--- config.mk ---
export PLATFORM = ihp-sg13g2
export DESIGN_NAME = input_conditioner
export DESIGN_NICKNAME = d
export VERILOG_FILES = /design/src/rtl/input_conditioner_pkg.sv /design/src/rtl/btn_debounce_fsm.sv /design/src/rtl/input_conditioner.sv
export SDC_FILE = /design/constraint.sdc
export NUM_CORES = 1
export LEC_CHECK = 0
export BUFFER_PORTS_ARGS = -buffer_cell sg13g2_buf_4
export CAP_MARGIN = 30
export CORE_MARGIN = 20
export CORE_UTILIZATION = 30
export CTS_CLUSTER_SIZE = 6
export DETAILED_ROUTE_END_ITERATION = 12
export MAX_ROUTING_LAYER = Metal4
export SLEW_MARGIN = 20
export SYNTH_ARGS = -nofsm -noshare
export SYNTH_HDL_FRONTEND = slang
export SYNTH_SLANG_ARGS = --single-unit
--- constraint.sdc ---
create_clock -name clk -period 1.2 [get_ports clk]
set_input_delay 0.18 -clock clk [delete_from_list [all_inputs] [get_ports clk]]
set_output_delay 0.18 -clock clk [all_outputs]
set_load 0.01 [all_outputs]
--- src/rtl/input_conditioner_pkg.sv ---
// Shared types and defaults for the push-button / switch input conditioner.
package input_conditioner_pkg;

  // Debounce FSM states. Level output is high in ST_HELD and ST_RELEASE_WAIT.
  typedef enum logic [1:0] {
    ST_IDLE         = 2'd0,
    ST_PRESS_WAIT   = 2'd1,
    ST_HELD         = 2'd2,
    ST_RELEASE_WAIT = 2'd3
  } db_state_t;

  // Default stable-sample count needed to accept a level change.
  localparam int unsigned DEBOUNCE_CYCLES_DEF = 1000000;

endpackage

--- src/rtl/btn_debounce_fsm.sv ---
// One push-button channel: 2-flop synchronizer, debounce counter and FSM,
// registered one-cycle press pulse and debounced level.
//
// state           | meaning
// ----------------+---------------------------------------------------
// ST_IDLE         | button released and accepted as released
// ST_PRESS_WAIT   | sync high, counting stable samples toward a press
// ST_HELD         | press accepted, pulse already issued
// ST_RELEASE_WAIT | sync low, counting stable samples toward a release
module btn_debounce_fsm
  import input_conditioner_pkg::*;
#(
  parameter int unsigned DEBOUNCE_CYCLES = DEBOUNCE_CYCLES_DEF
) (
  input  logic i_clk,
  input  logic i_rst_n,
  input  logic i_btn,
  output logic o_pulse,
  output logic o_level,
  output logic o_accept
);

  localparam int unsigned     CNT_W  = $clog2(DEBOUNCE_CYCLES + 1);
  localparam logic [CNT_W-1:0] CNT_TC = CNT_W'(DEBOUNCE_CYCLES);

  logic             r_sync1;
  logic             r_sync2;
  db_state_t        r_state;
  db_state_t        w_state_nxt;
  logic [CNT_W-1:0] r_count;
  logic [CNT_W-1:0] w_count_nxt;
  logic             r_pulse;
  logic             w_pulse_nxt;

  // Two-flop synchronizer for the raw asynchronous button.
  always_ff @(posedge i_clk or negedge i_rst_n) begin
    if (!i_rst_n) begin
      r_sync1 <= 1'b0;
      r_sync2 <= 1'b0;
    end else begin
      r_sync1 <= i_btn;
      r_sync2 <= r_sync1;
    end
  end

  // State, counter and pulse registers.
  always_ff @(posedge i_clk or negedge i_rst_n) begin
    if (!i_rst_n) begin
      r_state <= ST_IDLE;
      r_count <= '0;
      r_pulse <= 1'b0;
    end else begin
      r_state <= w_state_nxt;
      r_count <= w_count_nxt;
      r_pulse <= w_pulse_nxt;
    end
  end

  // Next-state logic; the counter saturates at CNT_TC because reaching it
  // always forces a state change that reloads it.
  always_comb begin
    w_state_nxt = r_state;
    w_count_nxt = r_count;
    w_pulse_nxt = 1'b0;
    case (r_state)
      ST_IDLE: begin
        if (r_sync2) begin
          w_state_nxt = ST_PRESS_WAIT;
          w_count_nxt = CNT_W'(1);
        end
      end
      ST_PRESS_WAIT: begin
        if (!r_sync2) begin
          w_state_nxt = ST_IDLE;
          w_count_nxt = '0;
        end else if (r_count == CNT_TC) begin
          w_state_nxt = ST_HELD;
          w_count_nxt = '0;
          w_pulse_nxt = 1'b1;
        end else begin
          w_count_nxt = r_count + CNT_W'(1);
        end
      end
      ST_HELD: begin
        if (!r_sync2) begin
          w_state_nxt = ST_RELEASE_WAIT;
          w_count_nxt = CNT_W'(1);
        end
      end
      ST_RELEASE_WAIT: begin
        if (r_sync2) begin
          w_state_nxt = ST_HELD;
          w_count_nxt = '0;
        end else if (r_count == CNT_TC) begin
          w_state_nxt = ST_IDLE;
          w_count_nxt = '0;
        end else begin
          w_count_nxt = r_count + CNT_W'(1);
        end
      end
      default: begin
        w_state_nxt = ST_IDLE;
        w_count_nxt = '0;
      end
    endcase
  end

  assign o_pulse  = r_pulse;
  assign o_level  = (r_state == ST_HELD) || (r_state == ST_RELEASE_WAIT);
  // Asserted in the cycle before o_pulse so a consumer can capture data on
  // the same edge that raises the pulse.
  assign o_accept = w_pulse_nxt;

endmodule

--- src/rtl/input_conditioner.sv ---
// Conditions two raw push-buttons and a slide-switch bus: debounced press
// pulses and levels per button, and a switch snapshot on every right press.
module input_conditioner
  import input_conditioner_pkg::*;
#(
  parameter int unsigned DEBOUNCE_CYCLES = DEBOUNCE_CYCLES_DEF,
  parameter int unsigned SW_WIDTH        = 12
) (
  input  logic                clk,
  input  logic                reset,
  input  logic                btnL,
  input  logic                btnR,
  input  logic [SW_WIDTH-1:0] SWs,
  output logic                left_pulse,
  output logic                right_pulse,
  output logic                left_level,
  output logic                right_level,
  output logic [SW_WIDTH-1:0] SWs_snap,
  output logic                snap_valid
);

  logic [SW_WIDTH-1:0] r_sw_sync1;
  logic [SW_WIDTH-1:0] r_sw_sync2;
  logic [SW_WIDTH-1:0] r_sw_snap;
  logic                r_snap_valid;
  logic                w_left_accept;
  logic                w_right_accept;

  btn_debounce_fsm #(
    .DEBOUNCE_CYCLES (DEBOUNCE_CYCLES)
  ) u_left (
    .i_clk    (clk),
    .i_rst_n  (reset),
    .i_btn    (btnL),
    .o_pulse  (left_pulse),
    .o_level  (left_level),
    .o_accept (w_left_accept)
  );

  btn_debounce_fsm #(
    .DEBOUNCE_CYCLES (DEBOUNCE_CYCLES)
  ) u_right (
    .i_clk    (clk),
    .i_rst_n  (reset),
    .i_btn    (btnR),
    .o_pulse  (right_pulse),
    .o_level  (right_level),
    .o_accept (w_right_accept)
  );

  // Per-bit two-flop synchronizer for the switches; switches are not debounced.
  always_ff @(posedge clk or negedge reset) begin
    if (!reset) begin
      r_sw_sync1 <= '0;
      r_sw_sync2 <= '0;
    end else begin
      r_sw_sync1 <= SWs;
      r_sw_sync2 <= r_sw_sync1;
    end
  end

  // Capture the switches on the edge that raises right_pulse.
  always_ff @(posedge clk or negedge reset) begin
    if (!reset) begin
      r_sw_snap    <= '0;
      r_snap_valid <= 1'b0;
    end else if (w_right_accept) begin
      r_sw_snap    <= r_sw_sync2;
      r_snap_valid <= 1'b1;
    end
  end

  assign SWs_snap   = r_sw_snap;
  assign snap_valid = r_snap_valid;

  // Left accept strobe is not needed at this level.
  logic w_unused;
  assign w_unused = w_left_accept;

endmodule
Yosys cells after proc, flatten, opt, wreduce, memory -nomap -nowiden
Cells that the tools add are included.
{ "word_totals": {"reg_bits": 87, "in_bits": 16, "output_inout_bits": 17} }
{ "classes": {"n_addsub": 2, "n_eq_ne": 16, "mux": 32, "n_reduce_logical": 8} }
{ "op_table": {"columns": ["operator", "n"], "rows": [
  ["2-to-1 mux 20 bit", 10],
  ["case mux 20 bit (4 select lines)", 2],
  ["adder 20 x 1 -> 20 bit (second input constant)", 2],
  ["== test 20 bit (second input constant)", 2],
  ["2-to-1 mux 2 bit", 12],
  ["case mux 2 bit (4 select lines)", 2],
  ["== test 2 bit (second input constant)", 4],
  ["AND reduction 4 bit", 2],
  ["2-to-1 mux 1 bit", 6],
  ["inequality test 3 x 1 -> 1 bit (second input constant)", 2],
  ["inequality test 3 bit (second input constant)", 2],
  ["== test 2 x 1 -> 1 bit (second input constant)", 2],
  ["zero test 2 bit", 2],
  ["inequality test 2 x 1 -> 1 bit (second input constant)", 2],
  ["inequality test 2 bit (second input constant)", 2],
  ["AND reduction 2 bit", 2],
  ["logical OR 1 bit", 2]
]} }

Logic depth before layout (Yosys ltp)
Gate-level depths: netlist of run 1.
{ "logic_depth": {"ltp_word": 4, "ltp_mapped": 7, "depth_no_buf": 5} }

By module
From an unflattened synthesis of run 1, not the netlist that was laid out.
{ "hier_totals": {"cells_unflattened": 365, "hier_area_um2": 7136.0} }
{ "modules_own_cells": {"columns": ["module", "instances", "cells_per_inst", "area_each_um2"], "rows": [
  ["btn_debounce_fsm", 2, 157, 2522.0],
  ["input_conditioner", 1, 51, 2092.0]
]} }

Worst setup path after synthesis of run 1
Ideal clock, no wire load.
{ "synth_timing": {"path_kind": "reg2reg", "from": "reg u_right.r_count[16]", "to": "reg r_sw_snap[10], in the netlist SWs_snap[10]", "setup_ps": 122, "t_arrival_ps": 1084, "setup_slack_ps": -6, "path_stages_with_launch": 8, "path_buffers": 2, "period_less_slack_ps": 1206, "path_cell_list": "dfrbpq_1 > nand3_1 > nor4_2 > and4_1 > and4_1 > buf_8 > buf_16 > mux2_1"} }
{ "synth_between": {"elab_chain_len": 4} }
{ "synth_rtl": {"columns": ["item", "line", "text"], "rows": [
  ["from (decl)", "btn_debounce_fsm.sv:30", "logic [CNT_W-1:0] r_count;"],
  ["from (signal assigned)", "btn_debounce_fsm.sv:54", "r_count <= w_count_nxt;"],
  ["== test 20 bit", "btn_debounce_fsm.sv:76", "end else if (r_count == CNT_TC) begin"],
  ["2-to-1 mux 1 bit", "btn_debounce_fsm.sv:76", null],
  ["2-to-1 mux 1 bit", "btn_debounce_fsm.sv:73", "if (!r_sync2) begin"],
  ["2-to-1 mux 1 bit", "btn_debounce_fsm.sv:65", "case (r_state)"],
  ["to (signal assigned)", "input_conditioner.sv:68", "r_sw_snap <= r_sw_sync2;"],
  ["to (decl)", "input_conditioner.sv:24", "logic [SW_WIDTH-1:0] r_sw_snap;"]
]} }
Every way passes these cells.
A chain may end at the register's enable or synchronous reset.

Worst setup path in the final report of run 1
{ "layout_timing": {"from": "reg u_right.r_count[18]", "to": "reg r_sw_snap[11], in the netlist SWs_snap[11]"} }
The elaborated chain is that of the path after synthesis.

==> impl_metrics.csv, run 1 <==
group,metric,value,unit
power_and_ir_drop,p_clk_share,40.7,%
synthesis,syn_area_per_cell,20.2,um2
routing,wl_per_cell,23.6,um
synthesis,synth_nets,359,
routing,num_vias,3027,
routing,first_pass_iters,4,
layout,fin_util,41.7,%
worst_setup_path,path_delay_family,"simple AND/OR/NAND/NOR gates",
routing,vias_per_cell,5.95,
timing,hold_violations,0,
timing,max_freq,794,MHz
power_and_ir_drop,p_leak,888,nW
timing,slew_violations,0,
floorplan,rows,39,
clock_tree,clock_latency,300,ps
synthesis,syn-cell-area,0.00692,mm2
layout,areaGrowthSynthToFinish,34.7,%
placed_design,dp_slack,-111,ps
placed_design,dpl_cell_area,0.00797,mm2
synthesis,yosysSeqAreaShare,61.6,%
layout,final_common_cell,"dfrbpq_1",
timing,rsz0062_at_grt,"true",
layout,final_cell_mix,"dfrbpq_1, buf_1, o21ai_1, buf_4, nand2_1",
floorplan,design.die.area,0.0368,mm2
synthesis,ys_types,31,
clock_tree,cts_tree,"done",
clock_tree,cts_inserted_buffers,17,
grt,grt_pass1_wl,19.0,mm
power_and_ir_drop,p_switching,1.06,mW
layout,diodes,0,
worst_setup_path,rr_startpoint,"u_right.r_count[18]",
synthesis,yosys_warnings,1,
clock_tree,clock-root-buffer,"buf_8",
worst_setup_path,crit_slowest_cell,"and4_2",
worst_setup_path,start_kind,"flip-flop",
layout,final_net_count,518,
timing,fin_ws,-59.1,ps
worst_setup_path,reg2reg_depth,6,
layout,drive_gt1_share,22.2,%
timing,setup_viol_count_final,12,
worst_setup_path,endpoint_kind,"flip-flop",
floorplan,start_util,30.9,%
floorplan,core_area,0.0224,mm2
worst_setup_path,critPathRequiredTime,1380,ps
power_and_ir_drop,p_sw_share,14.8,%
timing,finClkSkew,7.52,ps
run_status,violations,"max-fanout violations, negative setup slack",
timing,period_share,105,%
job,drv_cap,0,
floorplan,die_w,192,um
min_path,hp-class,"primary input to asynchronous set/reset pin",
power_and_ir_drop,seqPwrFrac,55.6,%
grt,antenna_found_initial,0,
placed_design,numPortBuffers,32,
synthesis,ys.flop_type,"dfrbpq_1",
floorplan,n_tap_cell,0,
grt,grt_max_degree,17,
synthesis,yosys.area.top_type,"dfrbpq_1",
grt,grt_use_total,6.19,%
floorplan,ios,33,
worst_setup_path,cpPeakStageDelay,230,ps
clock_tree,htreeDepth,4,
worst_setup_path,rr_endpoint,"SWs_snap[11]",
routing,detail-route-antenna-nets,0,
synthesis,netlist_instances,343,
timing,tightest_slew,250,ps
timing,fin_tns_setup,-552,ps
timing,finalCriticalPeriod,1260,ps
worst_setup_path,critical_path_class,"flip-flop to flip-flop",
timing,drv_fanout,1,
worst_setup_path,path_max_fanout,4,
worst_setup_path,arrival,1440,ps
worst_setup_path,crit_chain,"nand3_1 -> nor4_2 -> and4_1 -> and4_2 -> buf_8 -> mux2_2",
synthesis,ys_ff_latch,87,
grt,grt_pass1_vias,3049,
power_and_ir_drop,power_density,769,mW/mm2
layout,post-route-cell-area,0.00932,mm2
timing,max_slew_margin,90.0,%
routing,drt_iter0_markers,205,
power_and_ir_drop,p_int,6.11,mW
worst_setup_path,path_buf_inv,1,
routing,wirelength,12.0,mm
floorplan,die_y,192,um
grt,gr-total-overflow,0,
run_status,outcome,"complete, but fails checks",
synthesis,synth.area.top_cells,"dfrbpq_1, o21ai_1, mux2_1",
power_and_ir_drop,ir_worst_vdd,7.88,mV
clock_tree,clockBufferDepth,2,
routing,route.detailed.drc,0,
worst_setup_path,reg2reg_setup_slack,-60,ps
clock_tree,clock-sinks,87,
power_and_ir_drop,power,7.17,mW
placed_design,hpwl,8.53,mm
placed_design,place.gp.congestion,0.603,
power_and_ir_drop,p_comb_share,3.6,%
clock_tree,path_clk_slew,30,ps
synthesis,synth_top_area_share,61.6,%
==> logic make-up (layout without fill, tap and decap cells) <==
group	after synthesis	after routing	share of synthesized area, %
flip-flops	87	87	61.6
XOR/XNOR	21	21	4.41
buffers and inverters	29	195	3.83
AO/OA/AOI/OAI	60	60	8.13
AND/OR/NAND/NOR	132	132	18.3
multiplexers	14	14	3.70
==> per-layer routing <==
metal	up-vias	share of wire [%]	global-route usage (%)	wire, um
Metal1	1601	-	-	-
Metal2	1353	57	11.8	6820
Metal3	73	40	6.63	4850
Metal4	0	2.7	0	318
Metal5	-	0	-	0
==> worst reg2reg max path: stages, from the launching register on <==
cell      delay [ps]
dfrbpq_1         180
nand3_1          130
nor4_2           130
and4_1           190
and4_2           230
buf_8            100
mux2_2           170
==> registers in the layout, indices dropped and copies added, names as in the netlist <==
register,flops
u_left.r_count,20
u_right.r_count,20
SWs_snap,12
r_sw_sync1,12
r_sw_sync2,12
u_left.r_state,2
u_right.r_state,2
snap_valid,1
u_left.o_pulse,1
u_left.r_sync1,1
u_left.r_sync2,1
u_right.o_pulse,1
u_right.r_sync1,1
u_right.r_sync2,1
==> metrics by stage <==
step,hold slack [ps],std cells
5_1_grt,69.9,509
2_1_floorplan,184,343
6_report,90.6,509
3_5_place_dp,184,457
3_3_place_gp,184,457
4_1_cts,74.0,500
==> synthesized netlist by cell type, types with 3 or more instances <==
cell type and instances:
nand2_1 30, a21o_1 3, and3_1 3, nor4_2 4, dfrbpq_1 87, a21oi_1 16, and4_1 8, nor3_1 6
o21ai_1 37, nand4_1 13, or2_1 5, a22oi_1 4, nor2_1 19, and2_1 8, mux2_1 13, nand2b_1 4
xnor2_1 12, buf_1 7, inv_1 15, nand3_1 15, xor2_1 9, nor4_1 12
==> area by class of cell <==
class	count	area [um2]
fillers	1316	13000
flip-flops and latches	87	4280
multi-input cells	227	2480
repair buffers	153	1670
clock buffers	17	749
inverters	16	88.9
clock inverters	9	49.0
==> repair_timing <==
action	CTS	global route
hold endpoints to repair	14	0
resized for setup	10	33
hold buffers	14	0
setup buffers	3	11
setup endpoints to repair	19	40
pin swaps	10	13
==> worst max path at each step <==
stage	from	to	cells after the start	slack, ps
after floorplan	u_right.r_count[3]	SWs_snap[10]	7	10
after global placement	u_right.r_count[14]	SWs_snap[11]	6	-80
after detailed placement	u_right.r_count[14]	SWs_snap[11]	6	-110
after CTS	u_right.r_count[5]	SWs_snap[3]	6	-60
after global routing	u_right.r_count[18]	SWs_snap[3]	6	-140
final	u_right.r_count[18]	SWs_snap[11]	6	-60
==> power by group through the flow <==
stage                     Combinational [mW]  Sequential (mW)  Clock, mW
after floorplan                       0.0893             4.02          0
after CTS                              0.244             3.98       2.97
after global placement                 0.207             4.02          0
final                                  0.259             3.99       2.92
after detailed placement               0.213             4.02          0
after global routing                   0.283             3.99       3.09
Power figures use the tool's default switching activity.
==> run 2, diff against run 1 <==
--- a/config.mk
+++ b/config.mk
@@ -12,6 +12,7 @@
 export CTS_CLUSTER_SIZE = 6
 export DETAILED_ROUTE_END_ITERATION = 12
 export MAX_ROUTING_LAYER = Metal4
+export RECOVER_POWER = 100
 export SLEW_MARGIN = 20
 export SYNTH_ARGS = -nofsm -noshare
 export SYNTH_HDL_FRONTEND = slang
==> run 2 against run 1 <==
Effect of this change:
- the run still ends with max-fanout violations, negative setup slack unresolved
- largest cell class unchanged
- clock skew is 1.7 ps higher
- global-route usage unchanged
- wire length grew 0.29%
- worst setup slack better by 3.5 ps
==> impl_metrics.csv, run 2 (synthesis results as in run 1) <==
group,metric,value,unit
run_status,outcome,"complete, but fails checks",
run_status,violations,"max-fanout violations, negative setup slack",
layout,final_cell_mix,"buf_1, dfrbpq_1, o21ai_1, nand2_1, dlygate4sd2_1",
floorplan,n_tap_cell,0,
routing,wirelength,12.0,mm
timing,tightest_slew,258,ps
routing,wl_per_cell,23.6,um
layout,final_net_count,518,
placed_design,dp_slack,-111,ps
routing,first_pass_iters,4,
clock_tree,path_clk_slew,30,ps
grt,grt_use_total,6.19,%
placed_design,place.gp.congestion,0.603,
grt,grt_max_degree,17,
timing,max_freq,796,MHz
grt,gr-total-overflow,0,
floorplan,rows,39,
timing,finalCriticalPeriod,1260,ps
worst_setup_path,reg2reg_depth,6,
routing,num_vias,3037,
worst_setup_path,critPathRequiredTime,1380,ps
placed_design,dpl_cell_area,0.00797,mm2
grt,grt_pass1_vias,3049,
grt,grt_pass1_wl,19.0,mm
worst_setup_path,endpoint_kind,"flip-flop",
routing,dr_wl_metal4,283,um
routing,wl_metal2,6.90,mm
timing,max_slew_margin,89.7,%
timing,setup_viol_count_final,12,
power_and_ir_drop,ir_worst_vdd,6.58,mV
layout,drive_gt1_share,15.1,%
layout,nFillCells,1326,
worst_setup_path,crit_slowest_cell,"and4_2",
worst_setup_path,arrival,1430,ps
layout,post-route-cell-area,0.00926,mm2
placed_design,numPortBuffers,32,
floorplan,design.die.area,0.0368,mm2
layout,diodes,0,
timing,fin_ws,-55.6,ps
worst_setup_path,rr_endpoint,"SWs_snap[11]",
timing,rsz0062_at_grt,"true",
floorplan,ios,33,
timing,slew_violations,0,
worst_setup_path,crit_chain,"nand3_1 -> nor4_2 -> and4_1 -> and4_2 -> buf_8 -> mux2_2",
floorplan,die_w,192,um
routing,vias_per_cell,5.97,
worst_setup_path,path_max_fanout,4,
timing,hold_violations,0,
floorplan,start_util,30.9,%
worst_setup_path,reg2reg_setup_slack,-60,ps
routing,drt_iter0_markers,187,
floorplan,core_area,0.0224,mm2
worst_setup_path,critical_path_class,"flip-flop to flip-flop",
power_and_ir_drop,p_leak,885,nW
placed_design,dp.cells,457,
timing,period_share,105,%
grt,antenna_found_initial,0,
worst_setup_path,rr_startpoint,"u_right.r_count[18]",
routing,route.detailed.drc,0,
routing,dr_wl_metal3,4.84,mm
clock_tree,htreeDepth,4,
layout,final_cells,509,
power_and_ir_drop,power_density,774,mW/mm2
worst_setup_path,cpPeakStageDelay,230,ps
clock_tree,clockBufferDepth,2,
clock_tree,clock_latency,300,ps
clock_tree,cts_tree,"done",
layout,areaGrowthSynthToFinish,33.8,%
layout,fin_util,41.4,%
layout,final_common_cell,"buf_1",
layout,top_regs,"u_left.r_count (20), u_right.r_count (20)",
job,drv_cap,0,
clock_tree,clock-root-buffer,"buf_8",
min_path,hp-class,"primary input to asynchronous set/reset pin",
timing,finClkSkew,9.24,ps
clock_tree,cts_inserted_buffers,17,
floorplan,die_y,192,um
routing,detail-route-antenna-nets,0,
timing,timing.hold.ws,161,ps
clock_tree,clock-sinks,87,
placed_design,hpwl,8.53,mm
timing,drv_fanout,1,
worst_setup_path,start_kind,"flip-flop",
## run 2: through the flow
| step | setup TNS, ps | total power, mW |
|---|---|---|
| global placement | -697 | 4.22 |
| finish | -523 | 7.17 |
| global route | -1800 | 7.36 |
| CTS | -520 | 7.20 |
| floorplan | 0 | 4.10 |
| detailed placement | -1150 | 4.23 |
## run 2: where the power goes
group	internal [mW]	switching, mW
sequential	3.97	0.0239
combinational	0.116	0.132
clock	2.02	0.910
## run 2: cell type report
class	count	area, um2	share of cell area [%]
Clock buffer	17	749	8.10
Inverter	16	88.9	0.961
Multi-Input combinational cell	227	2480	26.8
Timing Repair Buffer	153	1600	17.3
Clock inverter	9	49.0	0.529
Sequential cell	87	4280	46.3
## run 2: worst max-delay path: cells and delay by family (launching register included)
| kind | cells | cell delay [ps] |
|---|---|---|
| simple gates | 4 | 680 |
| flops | 1 | 180 |
| mux | 1 | 170 |
| buf+inv | 1 | 100 |
## run 2: how the worst max path moves through the flow
stage	start	end	cells after the start
after floorplan	u_right.r_count[3]	SWs_snap[10]	7
after global placement	u_right.r_count[14]	SWs_snap[11]	6
after detailed placement	u_right.r_count[14]	SWs_snap[11]	6
after CTS	u_right.r_count[5]	SWs_snap[3]	6
after global routing	u_right.r_count[18]	SWs_snap[3]	6
final	u_right.r_count[18]	SWs_snap[11]	6
## run 2: per-layer routing
layer   vias up  share of wire, %  GRT usage [%]
Metal4        0               2.4              0
Metal2     1365                57           11.8
Metal1     1600                 -              -
Metal3       72                40           6.63
Metal5        -                 0              -
## run 2: repair_timing
item / CTS / global route
pin swaps: 10 / 13
hold endpoints to repair: 14 / 0
gates resized for setup: 10 / 33
hold buffers: 14 / 0
setup buffers: 3 / 11
setup endpoints to repair: 19 / 40
==> run 3, diff against run 2 <==
--- a/config.mk
+++ b/config.mk
@@ -9,6 +9,7 @@
 export CAP_MARGIN = 30
 export CORE_MARGIN = 20
 export CORE_UTILIZATION = 30
+export CTS_BUF_LIST = sg13g2_buf_8
 export CTS_CLUSTER_SIZE = 6
 export DETAILED_ROUTE_END_ITERATION = 12
 export MAX_ROUTING_LAYER = Metal4
==> constraint.sdc (replaced) <==
create_clock -name clk -period 1.54 [get_ports clk]
set_input_delay 0.231 -clock clk [delete_from_list [all_inputs] [get_ports clk]]
set_output_delay 0.231 -clock clk [all_outputs]
set_load 0.01 [all_outputs]
==> run 3 against run 2 <==
Effect of this change:
- the flow finishes with violations (max-fanout violations)
- cell area is 15% lower
- clock-buffer cell count unchanged
- die area is the same
- critical path depth decreased by 1
- worst setup slack improved by 190 ps
- via count down 12%
- cell count decreased by 17%
- fmax down 11%
- critical path type unchanged
- largest power group unchanged
- highest routed layer unchanged
==> impl_metrics.csv, run 3 (synthesis results as in run 1) <==
group,metric,value,unit
run_status,outcome,"complete, but fails checks",
run_status,violations,"max-fanout violations",
placed_design,numPortBuffers,32,
worst_setup_path,arrival,1520,ps
timing,max_freq,712,MHz
layout,top_regs,"u_left.r_count (20), u_right.r_count (20)",
clock_tree,path_clk_slew,30,ps
routing,dr_wl_metal3,4.48,mm
routing,wl_per_cell,25.3,um
job,drv_cap,0,
min_path,hp-class,"flip-flop to flip-flop",
routing,wl_metal2,6.00,mm
power_and_ir_drop,power_density,589,mW/mm2
grt,grt_pass1_vias,2803,
grt,grt_use_total,5.79,%
timing,tightest_slew,367,ps
routing,detail-route-antenna-nets,0,
floorplan,start_util,30.9,%
routing,vias_per_cell,6.38,
grt,busiest_layer,"Metal2",
power_and_ir_drop,ir_worst_vdd,7.60,mV
clock_tree,htreeDepth,4,
layout,areaGrowthSynthToFinish,13.3,%
routing,num_vias,2678,
grt,gr-total-overflow,0,
timing,finalCriticalPeriod,1400,ps
floorplan,core_area,0.0224,mm2
grt,antenna_found_initial,0,
grt,grt_max_degree,17,
routing,first_pass_iters,4,
timing,fin_tns_setup,0,ps
clock_tree,clock-root-buffer,"buf_8",
clock_tree,clock_latency,230,ps
worst_setup_path,endpoint_kind,"flip-flop",
grt,gr-usage-metal2,10.6,%
clock_tree,cts_tree,"done",
layout,diodes,0,
timing,setup_viol_count_final,0,
worst_setup_path,path_max_fanout,8,
clock_tree,cts_setup_buffers,0,
layout,drive_gt1_share,6.19,%
timing,hold_violations,0,
routing,drt_iter0_markers,110,
clock_tree,hold_buffers,0,
timing,rsz0062_at_grt,"false",
floorplan,design.die.area,0.0368,mm2
placed_design,hpwl,7.82,mm
clock_tree,cts_inserted_buffers,17,
worst_setup_path,reg2reg_setup_slack,140,ps
timing,slew_violations,0,
timing,max_slew_margin,85.4,%
worst_setup_path,start_kind,"flip-flop",
floorplan,die_y,192,um
timing,timing.hold.ws,192,ps
clock_tree,cts_resized,0,
floorplan,rows,39,
worst_setup_path,critPathRequiredTime,1650,ps
floorplan,die_w,192,um
worst_setup_path,critical_path_class,"flip-flop to flip-flop",
grt,gr-usage-metal4,0,%
placed_design,place.gp.congestion,0.606,
layout,final_common_cell,"dfrbpq_1",
floorplan,ios,33,
timing,period_share,91.2,%
floorplan,n_tap_cell,0,
layout,final_cell_mix,"dfrbpq_1, buf_1, o21ai_1, nand2_1, inv_1",
clock_tree,clockBufferDepth,2,
power_and_ir_drop,p_leak,946,nW
layout,final_net_count,429,
grt,grt_pass1_wl,17.7,mm
timing,drv_fanout,1,
grt,metal3_usage,6.50,%
routing,wirelength,10.6,mm
routing,dr_wl_metal4,138,um
timing,finClkSkew,3.21,ps
routing,route.detailed.drc,0,
clock_tree,clock-sinks,87,
[run 3: cell types whose count changed in the layout (fill, tap and decap cells not counted), sizes merged]
cell         previous run  this run
buf                   131        58
dlygate4sd2            25        23
dlygate4sd3            14         0
[run 3: report_power, final]
part | total, mW | switching, mW | internal (mW)
registers | 3.11 | 0.0229 | 3.09
clock network | 1.38 | 0.555 | 0.820
logic | 0.132 | 0.0860 | 0.0463
[run 3: path summary, 6_finish.rpt]
path	startpoint	end	cells after the start
worst min-delay path	r_sw_sync1[9]	r_sw_sync2[9]	0
min in group asynchronous	reset	r_sw_sync1[4]	1
worst max-delay path	u_right.r_count[2]	SWs_snap[3]	5
worst min register to register	r_sw_sync1[9]	r_sw_sync2[9]	0
max in group asynchronous	reset	SWs_snap[0]	3
worst max register to register	u_right.r_count[2]	SWs_snap[3]	5
[run 3: layout make-up]
type / instances / area (um2)
fill: 1404 / 14500
clock inverter: 9 / 49.0
multi-input combinational: 227 / 2390
timing repair buffer: 64 / 648
sequential: 87 / 4260
clock buffer: 17 / 401
inverter: 16 / 88.9
[run 3: worst max-delay path, cell delays in order (launching register included)]
cell	delay [ps]
dfrbpq_1	220
nor4_1	250
and4_1	250
and4_2	290
buf_8	120
mux2_1	150
[run 3: per-stage QoR]
stage	utilization (%)	power, mW	cell area, um2	setup slack (ps)	cells
2_1_floorplan	-	3.20	6920	334	343
3_3_place_gp	33.4	3.27	7460	143	394
3_5_place_dp	33.4	3.27	7460	99.5	394
4_1_cts	35.4	4.66	7910	94.0	420
5_1_grt	35.1	4.76	7840	21.0	420
6_report	35.1	4.62	7840	136	420
[run 3: layer usage]
metal	vias to the layer above	part of all wire (%)
Metal1	1432	-
Metal4	0	1.3
Metal3	41	42
Metal2	1205	57
Metal5	-	0
